==> config.mk <==
export PLATFORM = ihp-sg13g2
export DESIGN_NAME = imem_loader
export DESIGN_NICKNAME = d
export VERILOG_FILES = /design/src/rtl/mips_loader_pkg.sv /design/src/rtl/imem_loader.sv
export SDC_FILE = /design/constraint.sdc
export NUM_CORES = 1
export LEC_CHECK = 0
export BUFFER_PORTS_ARGS = -buffer_cell sg13g2_buf_2
export CORE_ASPECT_RATIO = 1.4
export CORE_UTILIZATION = 60
export CTS_CLUSTER_SIZE = 5
export DETAILED_ROUTE_END_ITERATION = 12
export PLACE_DENSITY = 0.95
export SYNTH_ARGS = -nofsm -noshare
export SYNTH_HDL_FRONTEND = slang
export SYNTH_SLANG_ARGS = --single-unit
==> constraint.sdc <==
create_clock -name CLK -period 2.4 [get_ports CLK]
set_clock_uncertainty 0.05 [all_clocks]
set_input_delay 0.24 -clock CLK [delete_from_list [all_inputs] [get_ports CLK]]
set_output_delay 0.24 -clock CLK [all_outputs]
set_load 0.03 [all_outputs]
==> src/rtl/mips_loader_pkg.sv <==
// Shared types and constants for the instruction-memory loader.
// Latency: n/a (declarations only).
// Backpressure: n/a (declarations only).
package mips_loader_pkg;

  // Default instruction-memory geometry: 64 words of 32 bits.
  localparam int unsigned IMEM_ADDR_W    = 6;
  localparam int unsigned IMEM_WORDS     = 2 ** IMEM_ADDR_W;

  // Stream framing: 2-byte big-endian word count, then 4 bytes per word.
  localparam int unsigned HDR_BYTES      = 2;
  localparam int unsigned BYTES_PER_WORD = 4;

  typedef enum logic [2:0] {
    LEN_HI,
    LEN_LO,
    DATA,
    DONE,
    ERR
  } state_e;

endpackage : mips_loader_pkg

==> src/rtl/imem_loader.sv <==
// Loads a byte-streamed program image into instruction RAM and holds the core in reset until done.
// Latency: write strobe one cycle after the 4th byte of a word is accepted; all outputs registered.
// Backpressure: rx_ready high in LEN_HI/LEN_LO/DATA with no bubbles, low in DONE/ERR and during reset.
//
// Ports:
//   CLK, RESET      clock (rising edge) and asynchronous active-low reset
//   rx_data/valid   incoming byte stream; rx_ready accepts (transfer = rx_valid & rx_ready)
//   reload          restart loading, honoured only in DONE
//   mem_we/addr/wdata  one-cycle word write into instruction RAM
//   cpu_reset       active-high core reset, released one cycle after done
//   done, error     image complete / header word count too large
module imem_loader
  import mips_loader_pkg::*;
#(
  parameter int unsigned ADDR_W = IMEM_ADDR_W,
  parameter int unsigned LEN_W  = 16
) (
  input  logic              CLK,
  input  logic              RESET,
  input  logic [7:0]        rx_data,
  input  logic              rx_valid,
  output logic              rx_ready,
  input  logic              reload,
  output logic              mem_we,
  output logic [ADDR_W-1:0] mem_addr,
  output logic [31:0]       mem_wdata,
  output logic              cpu_reset,
  output logic              done,
  output logic              error
);

  localparam logic [LEN_W-1:0] MAX_WORDS = LEN_W'(2 ** ADDR_W);
  localparam logic [1:0]       BYTE_LAST = 2'(BYTES_PER_WORD - 1);

  state_e              state_q, state_d;
  logic [LEN_W-1:0]    len_q, len_d;
  // One extra bit so a full 2**ADDR_W word image can be counted.
  logic [ADDR_W:0]     word_cnt_q, word_cnt_d;
  logic [1:0]          byte_cnt_q, byte_cnt_d;
  logic [23:0]         shift_q, shift_d;

  logic                rx_ready_q, rx_ready_d;
  logic                mem_we_q, mem_we_d;
  logic [ADDR_W-1:0]   mem_addr_q, mem_addr_d;
  logic [31:0]         mem_wdata_q, mem_wdata_d;
  logic                cpu_reset_q, cpu_reset_d;
  logic                done_q, done_d;
  logic                error_q, error_d;

  logic                xfer;
  logic [LEN_W-1:0]    n_len;
  logic [ADDR_W:0]     word_cnt_inc;

  assign xfer         = rx_valid & rx_ready_q;
  assign n_len        = {len_q[LEN_W-1:8], rx_data};
  assign word_cnt_inc = word_cnt_q + 1'b1;

  always_comb begin
    state_d     = state_q;
    len_d       = len_q;
    word_cnt_d  = word_cnt_q;
    byte_cnt_d  = byte_cnt_q;
    shift_d     = shift_q;
    mem_we_d    = 1'b0;
    mem_addr_d  = mem_addr_q;
    mem_wdata_d = mem_wdata_q;

    case (state_q)
      LEN_HI: begin
        if (xfer) begin
          len_d   = LEN_W'({rx_data, 8'h00});
          state_d = LEN_LO;
        end
      end
      LEN_LO: begin
        if (xfer) begin
          len_d      = n_len;
          word_cnt_d = '0;
          byte_cnt_d = '0;
          if (n_len == '0)            state_d = DONE;
          else if (n_len > MAX_WORDS) state_d = ERR;
          else                        state_d = DATA;
        end
      end
      DATA: begin
        if (xfer) begin
          byte_cnt_d = byte_cnt_q + 2'd1;
          shift_d    = {shift_q[15:0], rx_data};
          if (byte_cnt_q == BYTE_LAST) begin
            mem_we_d    = 1'b1;
            mem_addr_d  = word_cnt_q[ADDR_W-1:0];
            mem_wdata_d = {shift_q, rx_data};
            word_cnt_d  = word_cnt_inc;
            if (LEN_W'(word_cnt_inc) == len_q) state_d = DONE;
          end
        end
      end
      DONE: begin
        if (reload) begin
          state_d    = LEN_HI;
          len_d      = '0;
          word_cnt_d = '0;
          byte_cnt_d = '0;
          shift_d    = '0;
        end
      end
      default: ;  // ERR is sticky until RESET
    endcase

    rx_ready_d  = (state_d == LEN_HI) || (state_d == LEN_LO) || (state_d == DATA);
    done_d      = (state_d == DONE);
    error_d     = (state_d == ERR);
    // Release the core only once DONE has been held for a cycle, so the
    // final write lands before the first fetch.
    cpu_reset_d = !((state_q == DONE) && (state_d == DONE));
  end

  always_ff @(posedge CLK or negedge RESET) begin
    if (!RESET) begin
      state_q     <= LEN_HI;
      len_q       <= '0;
      word_cnt_q  <= '0;
      byte_cnt_q  <= '0;
      shift_q     <= '0;
      rx_ready_q  <= 1'b0;
      mem_we_q    <= 1'b0;
      mem_addr_q  <= '0;
      mem_wdata_q <= '0;
      cpu_reset_q <= 1'b1;
      done_q      <= 1'b0;
      error_q     <= 1'b0;
    end else begin
      state_q     <= state_d;
      len_q       <= len_d;
      word_cnt_q  <= word_cnt_d;
      byte_cnt_q  <= byte_cnt_d;
      shift_q     <= shift_d;
      rx_ready_q  <= rx_ready_d;
      mem_we_q    <= mem_we_d;
      mem_addr_q  <= mem_addr_d;
      mem_wdata_q <= mem_wdata_d;
      cpu_reset_q <= cpu_reset_d;
      done_q      <= done_d;
      error_q     <= error_d;
    end
  end

  assign rx_ready  = rx_ready_q;
  assign mem_we    = mem_we_q;
  assign mem_addr  = mem_addr_q;
  assign mem_wdata = mem_wdata_q;
  assign cpu_reset = cpu_reset_q;
  assign done      = done_q;
  assign error     = error_q;

endmodule : imem_loader
Word-level counts from Yosys, hierarchy flattened
Index checks and enable logic that the tools add are counted.
{"block": "op_classes", "n_addsub": 2, "magnitude_cmp": 1, "eq_ne": 14, "n_mux": 28, "n_bitwise": 2, "reduce_logical": 17}
{"op": "$mux W24", "n": 2}
{"op": "$pmux W16 S3", "n": 1}
{"op": "$pmux W24 S2", "n": 1}
{"op": "$mux W16", "n": 2}
{"op": "$mux W7", "n": 4}
{"op": "$mux W3", "n": 8}
{"op": "$pmux W7 S3", "n": 1}
{"op": "$eq A7 B16 Y1", "n": 1}
{"op": "$gt A16 B7 Y1 const B", "n": 1}
{"op": "$logic_not A16 Y1", "n": 1}
{"op": "$eq A3 B2 Y1 const B", "n": 4}
{"op": "$pmux W3 S4", "n": 1}
{"op": "$reduce_and A4 Y1", "n": 3}
{"op": "$ne A2 B2 Y1 const B", "n": 5}
{"op": "$mux W8", "n": 1}
{"op": "$add A7 B1 Y7 const B", "n": 1}
{"op": "$eq A3 B1 Y1 const B", "n": 2}
{"op": "$logic_not A3 Y1", "n": 2}
{"op": "$mux W2", "n": 3}
{"op": "$pmux W2 S3", "n": 1}
{"op": "$reduce_and A3 Y1", "n": 2}
{"op": "$reduce_bool A3 Y1", "n": 2}
{"op": "$reduce_and A5 Y1", "n": 1}
{"op": "$reduce_bool A2 Y1", "n": 2}
{"op": "9 further kinds", "n": 12}
{"block": "totals", "reg_bits": 95, "inputBits": 12, "out_inout_bits": 43, "word_cells": 77}

Longest topological paths before layout
Gate-level depths: netlist (run 1).
{"block": "depth", "word_depth": 9, "depth_mapped": 9, "depth_no_buf": 7}

Worst setup path after synthesis (run 1)
Ideal clock, no wire load.
{"block": "synth_path", "path_type": "register -> register", "from": "register state_q[2]", "to": "register mem_wdata_q[10], in the netlist mem_wdata[10]", "setup_ns": 0.122, "arrival_time_ns": 1.275, "required_ns": 2.228, "slack_ns": 0.953, "path_stages_with_launch": 9, "path_buffers": 3, "synth_period_minus_slack_ns": 1.447, "path_cell_list": "dfrbpq_1 -> buf_2 -> nand2b_1 -> nor3_2 -> nand2_2 -> inv_2 -> buf_2 -> buf_2 -> mux2_1"}
{"block": "synth_between", "elab_chain_len": 2}
{"item": "from (decl)", "line_no": "imem_loader.sv:35", "rtl": "state_e state_q, state_d;"}
{"item": "from (signal assigned)", "line_no": "imem_loader.sv:133", "rtl": "state_q <= state_d;"}
{"item": "$eq A3 B2 Y1", "line_no": "imem_loader.sv:68", "rtl": "case (state_q)"}
{"item": "$reduce_and A3 Y1 (no line)"}
{"item": "to (signal assigned)", "line_no": "imem_loader.sv:141", "rtl": "mem_wdata_q <= mem_wdata_d;"}
{"item": "to (decl)", "line_no": "imem_loader.sv:45", "rtl": "logic [31:0] mem_wdata_q, mem_wdata_d;"}
No other way between the ends.
A chain may end at the register's enable or synchronous reset.

Worst setup path after layout (run 1)
{"block": "layout_path", "from": "register state_q[1]", "to": "register done_q, in the netlist done"}
{"block": "layout_between", "elab_chain_len": 5, "word_cells_on_any_way": 12, "cone_classes": "eq/ne (4); mux (7); reduce/logical (1)"}
{"item": "$mux W3", "line_no": "imem_loader.sv:94", "rtl": "if (LEN_W'(word_cnt_inc) == len_q) state_d = DONE;"}
{"item": "$mux W3", "line_no": "imem_loader.sv:89", "rtl": "if (byte_cnt_q == BYTE_LAST) begin"}
{"item": "$mux W3", "line_no": "imem_loader.sv:86", "rtl": "if (xfer) begin"}
{"item": "$pmux W3 S4 *", "line_no": "imem_loader.sv:68"}
{"item": "$eq A3 B2 Y1 *", "line_no": "imem_loader.sv:111", "rtl": "done_d = (state_d == DONE);"}
{"item": "via done_d", "line_no": "imem_loader.sv:47", "rtl": "logic done_q, done_d;"}
{"item": "to (signal assigned)", "line_no": "imem_loader.sv:143", "rtl": "done_q <= done_d;"}
{"item": "to (decl)", "line_no": "imem_loader.sv:47"}
Mark *: on every way through the listed nets, which the timed path passes. The rest lies on a longest branch.

==> flow_summary.ini, run 1 <==
[routing]
drc = 0
vias_per_cell = 6.79
drt_iter0_markers = 290
drt-total-wl_um = 13500
metal4_wirelength_um = 939
avgRoutedWirePerCell_um = 30.0
dr.pass1.iters = 6
postRouteAntennaNets = 0
metal3_length_um = 5100
dr_total_vias = 3057
drt-metal2-wl_um = 7460

[layout]
stdcell_area_um2 = 8350
final_common_cell = dfrbpq_1
n_fill_cell = 486
fin_util = 0.698
drive_above_1_share = 0.167
diodes = 0
area_growth_pct = 13.9
nets = 463
layout_common_cells = dfrbpq_1, buf_2, inv_1
instances_no_fill = 450

[clock_tree]
cts_max_level = 4
cts_tree = built
cts_resized = 0
cts_buffers = 17
cts_setup_buffers = 0
cts_root_buffer = buf_4
clkSlewWorstSetupHoldPaths_ns = 0.04
postCtsHoldBufs = 0
cts_buffer_depth = 2
clock-sinks = 95
insertion_delay_ns = 0.34

[critical_path]
crit_path_end_kind = register
cp.required_ns = 2.54
crit_fanout = 8
arrival_ns = 1.95
start_kind = register
path_class = register to register

[placed_design]
place_ws_ns = 0.691
hpwl_um = 10200
place_area_um2 = 7950
placed_cells = 432
gp_congestion = 0.466
io_buffers = 54

[timing]
rsz0062_at_grt = no
fmaxAchievable_ghz = 0.552
max_slew_margin = 0.784
setup_viol = 0
hold_viol_final = 0
fin_ws_ns = 0.588
tightest_slew_ns = 0.541
drv_fanout = 1
fin_crit_ns = 1.81
period_share = 0.755
tns_ns = 0
slew_viol_final = 0

[die]
rows = 34
die_area_um2 = 21300
tapCellCount = 0
core-area_um2 = 12000
initial_core_util = 0.612
die_h_um = 166
io_pins = 55
die_x_um = 128

[global_route]
grt_pass1_vias = 2993
grt_usage = 0.0902
antenna_found_initial = 0
grt_overflow_total = 0
grt_pass1_wl_um = 21300
grt_max_degree = 17

[run]
cap_violations = 0

[outcome]
violations = max-fanout violations
status = complete, but fails checks

[logic_synthesis]
ys_ff_latch = 95
synth.distinct_cells = 28
seq_area_frac_synth = 0.635
syn-instance-count = 359
syn_area_per_cell_um2 = 20.4
syn_nets = 371
synth_warnings = 1
synth_ff_type = dfrbpq_1
netlist_area_um2 = 7330

[pwr]
max-vdd-ir-drop_mv = 3.53
leakage_nw = 287
power_density_nw_per_um2 = 438

[worst_hold_path]
hp-class = primary input to register
-- registers in the layout, indices dropped and copies added (netlist names) --
register / flops
shift_q: 24
state_q: 3
done: 1
rx_ready: 1
byte_cnt_q: 2
mem_we: 1
mem_wdata: 32
word_cnt_q: 7
error: 1
cpu_reset: 1
len_q: 16
mem_addr: 6
-- cell usage after synthesis, types with 2 or more instances --
master,n,share of area
a221oi_1,3,0.0059
or4_1,2,0.0040
dfrbpq_1,95,0.64
a21o_1,2,0.0035
nand3_1,3,0.0037
or2_1,5,0.0062
nand4_1,3,0.0045
nand3b_1,2,0.0035
xor2_1,5,0.0099
xnor2_1,6,0.012
inv_1,42,0.031
nand2b_1,9,0.011
mux2_1,36,0.089
a22oi_1,35,0.052
nor4_1,9,0.013
buf_1,12,0.012
buf_2,4,0.0050
o21ai_1,22,0.027
nand2_1,30,0.030
a21oi_1,5,0.0062
nor2_1,8,0.0079
and2_1,9,0.011
nor3_1,7,0.0087
-- layer usage --
metal	global-route usage	vias to the layer above	share of wire
Metal5	0.000521	-	0
Metal4	0.00673	0	0.070
Metal3	0.116	145	0.38
Metal2	0.251	1414	0.55
Metal1	-	1498	-
-- cells by family (layout without fill, tap and decap cells) --
group	Yosys count	in the layout	synth area share
DFF	95	95	0.635
muxes	36	36	0.0891
xor gates and xnor gates	11	11	0.0218
and+or+nand+nor	91	91	0.110
AOI/OAI and AO/OA	67	67	0.0946
buffers and inverters	59	150	0.0490
-- critical path, cell delays in order (launching register included) --
cell and delay [ns]:
dfrbpq_1 0.26, nand2b_1 0.18, nor3_2 0.25, nand2_2 0.16, inv_2 0.09, buf_2 0.15, nand4_1 0.10, or4_1 0.24
a221oi_1 0.17
-- power by group --
part / switching [mW] / total [mW] / internal (mW)
registers: 0.0760 / 2.43 / 2.35
clock network: 0.365 / 0.868 / 0.503
logic: 0.225 / 0.360 / 0.135
-- path summary, 6_finish.rpt --
kind,from,endpoint,slack [ns],cells after the start
hold reg to reg,mem_addr[5],mem_addr[5],0.24,2
hold / removal,reload,cpu_reset,0.09,3
setup reg to reg,state_q[1],done,0.59,8
setup / recovery,state_q[1],done,0.59,8
max in group asynchronous,RESET,word_cnt_q[0],1.50,4
min in group asynchronous,RESET,mem_wdata[11],0.11,1
-- through the flow --
| step | hold slack (ns) | total power, mW |
|---|---|---|
| 3_5_place_dp | 0.226 | 2.80 |
| 4_1_cts | 0.0702 | 3.65 |
| 5_1_grt | 0.0670 | 3.76 |
| 3_3_place_gp | 0.221 | 2.76 |
| 2_1_floorplan | 0.212 | 2.66 |
| 6_report | 0.0875 | 3.66 |
-- final cells by class --
class	count	area, um^2	share of cell area
clock inverters	1	5.44	0.000652
inverters	43	236	0.0282
flip-flops and latches	95	4650	0.557
multi-input cells	205	2320	0.277
repair buffers	89	746	0.0893
clock buffers	17	392	0.0469
Note: power is estimated with default switching activity, not from simulation.
==> inputs of run 2 (changes only) <==
Settings changed: CORE_UTILIZATION 60 to 57, PLACE_DENSITY 0.95 to 0.94.
Clock period 2.4 ns to 1.9 ns, I/O delays scaled along.
==> run 2 against run 1 <==
  * The run still ends with max-fanout violations unresolved
  * Combinational power grew 23%
  * Critical path type unchanged
  * Worst hold slack worse by 0.052 ns
  * Register-to-register slack worse by 0.39 ns
  * First-iteration DRC count shrank 33%
  * Global-route usage fell by 0.46 points
  * Sequential power is 26% higher
==> flow_summary.ini, run 2 (same netlist as run 1, synthesis figures left out) <==
[worst_hold_path]
hp-class = primary input to asynchronous set/reset pin

[routing]
drc = 0
dr_total_vias = 3071
vias_per_cell = 6.75
postRouteAntennaNets = 0
avgRoutedWirePerCell_um = 29.2
drt_iter0_markers = 195
dr.pass1.iters = 5
drt-total-wl_um = 13300

[clock_tree]
cts_buffer_depth = 2
postCtsHoldBufs = 0
cts_max_level = 4
cts_root_buffer = buf_4
cts_resized = 0
cts_buffers = 17
clock-sinks = 95
clkSlewWorstSetupHoldPaths_ns = 0.03
insertion_delay_ns = 0.34
cts_tree = built
cts_setup_buffers = 0

[layout]
multi_input_area_um2 = 2320
area_growth_pct = 14.5
ff_latch_area_um2 = 4650
n_fill_cell = 559
drive_above_1_share = 0.169
layout_common_cells = dfrbpq_1, buf_2, inv_1
largest_reg_flops = 32
nets = 468
diodes = 0
final_common_cell = dfrbpq_1

[critical_path]
crit_path_end_kind = register
path_class = register to register
cp.required_ns = 2.07
crit_fanout = 8
start_kind = register
arrival_ns = 1.87

[timing]
tns_ns = 0
hold_viol_final = 0
period_share = 0.895
fmaxAchievable_ghz = 0.588
finalHoldWorstSlack_ns = 0.0359
drv_fanout = 1
rsz0062_at_grt = no
max_slew_margin = 0.798
setup_viol = 0
tightest_slew_ns = 0.506
fin_crit_ns = 1.70
slew_viol_final = 0

[die]
tapCellCount = 0
rows = 35
die_h_um = 169
initial_core_util = 0.580
die_x_um = 131
core-area_um2 = 12600
die_area_um2 = 22100
io_pins = 55

[placed_design]
io_buffers = 54
gp_congestion = 0.482
hpwl_um = 10100

[pwr]
leakage_nw = 323
power_density_nw_per_um2 = 550
max-vdd-ir-drop_mv = 4.02

[outcome]
status = complete, but fails checks
violations = max-fanout violations

[global_route]
grt_usage = 0.0856
grt_pass1_wl_um = 20800
grt_pass1_vias = 3008
grt_max_degree = 17
antenna_found_initial = 0
grt_overflow_total = 0

[run]
cap_violations = 0
-- run 2: changes by cell type in the layout (fill, tap and decap cells not counted), sizes merged --
cell	before	now
buf	106	111
-- run 2: path summary, 6_finish.rpt --
kind | from | to | slack, ns | cells past startpoint
max | state_q[1] | mem_wdata[31] | 0.20 | 8
min | RESET | mem_wdata[2] | 0.04 | 1
max reg2reg | state_q[1] | mem_wdata[31] | 0.20 | 8
min reg2reg | mem_addr[0] | mem_addr[0] | 0.23 | 2
max in group asynchronous | RESET | cpu_reset | 1.21 | 3
min in group CLK | rx_data[6] | len_q[14] | 0.04 | 3
-- run 2: area by class of cell --
cell class                      count  share of cell area
Inverter                           43              0.0281
Timing Repair Buffer               94              0.0936
Multi-Input combinational cell    205               0.276
Sequential cell                    95               0.555
Clock buffer                       17              0.0467
Clock inverter                      1            0.000649
-- run 2: worst max-delay path: stages (launching register included) --
cell and delay (ns):
dfrbpq_1 0.26, nand2b_1 0.20, nor3_2 0.24, nand2_2 0.12, inv_2 0.05, buf_2 0.14, buf_2 0.11, buf_1 0.21
mux2_1 0.21
-- run 2: report_power, final --
part | internal, mW | switching [mW]
registers | 2.97 | 0.0992
logic | 0.172 | 0.271
clock network | 0.636 | 0.462
-- run 2: metal layers --
metal / global-route usage / wire (um) / up-vias
Metal5: 0 / 25 / -
Metal4: 0.00820 / 1020 / 4
Metal3: 0.113 / 5160 / 156
Metal2: 0.241 / 7110 / 1399
Metal1: - / - / 1512
-- run 2: stage by stage --
stage               instance area [um^2]  utilization  cells  power (mW)  worst slack, ns
CTS                                 8390        0.664    455        4.62            0.215
global route                        8390        0.664    455        4.75           0.0783
finish                              8390        0.664    455        4.61            0.199
global placement                    7980        0.631    435        3.48            0.443
floorplan                           7330            -    359        3.36            0.453
detailed placement                  7990        0.632    437        3.52            0.250
==> inputs of run 3 (changes only) <==
Settings changed: CORE_UTILIZATION 57 to 58, CTS_BUF_LIST set to sg13g2_buf_2 sg13g2_buf_4 sg13g2_buf_8, PLACE_DENSITY 0.94 to 0.95.
==> run 3 against run 2 <==
  * Register-to-register slack better by 0.09 ns
  * Final cell count stayed put
  * Non-clock buffer count stayed put
  * Die area is 1.3% lower
  * Global-route usage is 0.57 points higher
  * First-iteration DRC count is 52% higher
  * The run still ends with max-fanout violations unresolved
  * Highest routed layer unchanged
  * Sequential power hardly changed
  * Worst hold slack worse by 0.0066 ns
  * Clock power hardly changed
  * Via count is 0.16% higher
  * Worst setup slack better by 0.087 ns
  * Largest cell class unchanged
==> flow_summary.ini, run 3 (same netlist as run 1, synthesis figures left out) <==
[outcome]
status = complete, but fails checks
violations = max-fanout violations

[clock_tree]
cts_resized = 0
cts_tree = built
clock-sinks = 95
cts_buffers = 17
cts_buffer_depth = 2
insertion_delay_ns = 0.34
cts_root_buffer = buf_4
clkSlewWorstSetupHoldPaths_ns = 0.04
cts_max_level = 4

[placed_design]
place_area_um2 = 7990
place_ws_ns = 0.343
gp_congestion = 0.506
io_buffers = 54
hpwl_um = 10600

[worst_hold_path]
whs_path_depth = 3
min_to = len_q[12]
worstHoldStart = rx_data[4]
hp-class = primary input to register

[critical_path]
crit_slowest_cell = dfrbpq_1
cp.required_ns = 2.07
crit_fanout = 8
cpLargestDelayFamily = simple AND/OR/NAND/NOR gates
timing.rr.end = mem_wdata[15]
rr_startpoint = state_q[1]
start_kind = register
rrSetupSlack_ns = 0.29
arrival_ns = 1.78
cpPeakStageDelay_ns = 0.26
path_class = register to register
crit_path_end_kind = register
ff2ff_path_depth = 7
cp_num_buf_inv = 3
crit_path_cell_trace = nand2b_1 -> nor3_2 -> nand2_2 -> inv_2 -> buf_2 -> buf_1 -> mux2_1

[die]
die_x_um = 130
io_pins = 55
die_h_um = 168
initial_core_util = 0.603
rows = 34
core-area_um2 = 12200
die_area_um2 = 21800
tapCellCount = 0

[layout]
nets = 468
drive_above_1_share = 0.174
area_growth_pct = 14.6
n_fill_cell = 516
layout_common_cells = dfrbpq_1, buf_2, inv_1
fin_util = 0.691
stdcell_area_um2 = 8400
largest_reg_flops = 32
final_common_cell = dfrbpq_1
diodes = 0

[global_route]
grt_pass1_vias = 2938
grt_usage = 0.0914
grt_overflow_total = 0
grt_max_degree = 17
grt_pass1_wl_um = 21800
antenna_found_initial = 0

[timing]
fmaxAchievable_ghz = 0.620
fin_ws_ns = 0.286
slew_viol_final = 0
fin_crit_ns = 1.61
tns_ns = 0
drv_fanout = 1
rsz0062_at_grt = no
period_share = 0.849
max_slew_margin = 0.808
hold_viol_final = 0
setup_viol = 0
tightest_slew_ns = 0.482

[pwr]
power_density_nw_per_um2 = 549
total_power_mw = 4.61
max-vdd-ir-drop_mv = 4.60
leakage_nw = 292

[routing]
drc = 0
postRouteAntennaNets = 0
drt-total-wl_um = 13900
drt_iter0_markers = 297
dr_total_vias = 3076
vias_per_cell = 6.76
avgRoutedWirePerCell_um = 30.6
dr.pass1.iters = 4

[run]
cap_violations = 0
-- run 3: cell count changes in the layout (fill, tap and decap cells not counted), sizes merged --
cell         before  now
dlygate4sd3       0    1
buf             111  110
-- run 3: where the power goes --
group	internal [mW]	total, mW	switching [mW]
Sequential	2.97	3.06	0.0927
Clock	0.637	1.11	0.471
Combinational	0.173	0.437	0.264
-- run 3: worst register-to-register path: stages, from the launching register on --
cell and delay (ns):
dfrbpq_1 0.26, nand2b_1 0.19, nor3_2 0.16, nand2_2 0.13
inv_2 0.09, buf_2 0.15, buf_1 0.23, mux2_1 0.23
-- run 3: per-stage QoR --
| step | cells | hold slack [ns] |
|---|---|---|
| finish | 455 | 0.0293 |
| floorplan | 359 | 0.212 |
| global route | 455 | 0.0102 |
| CTS | 454 | 0.00262 |
| global placement | 436 | 0.222 |
| detailed placement | 436 | 0.227 |
-- run 3: final cells by class --
class                      count  area (um^2)  area share
clock inverter                 1         5.44    0.000648
multi-input combinational    205         2320       0.276
clock buffer                  17          392      0.0466
timing repair buffer          94          798      0.0950
sequential                    95         4650       0.554
inverter                      43          236      0.0281
-- run 3: repair_timing --
item                                    CTS  global route
setup buffers                             0             0
endpoints found under the hold margin     0             1
endpoints found under the setup margin    0             0
hold buffers                              0             1
-- run 3: worst max-delay path by stage --
stage,startpoint,cells after the start,slack [ns],endpoint
6_report,state_q[1],7,0.29,mem_wdata[15]
5_1_grt,state_q[1],7,0.18,shift_q[17]
3_3_place_gp,word_cnt_q[0],5,0.44,done
4_1_cts,state_q[1],7,0.29,mem_wdata[15]
3_5_place_dp,state_q[1],7,0.34,mem_wdata[10]
2_1_floorplan,state_q[2],8,0.45,mem_wdata[10]
-- run 3: layer usage --
layer | vias to the layer above | GRT usage | wire length [um]
Metal1 | 1509 | - | -
Metal2 | 1411 | 0.274 | 7590
Metal3 | 154 | 0.111 | 5080
Metal4 | 2 | 0.00475 | 1240
Metal5 | - | 0 | 13
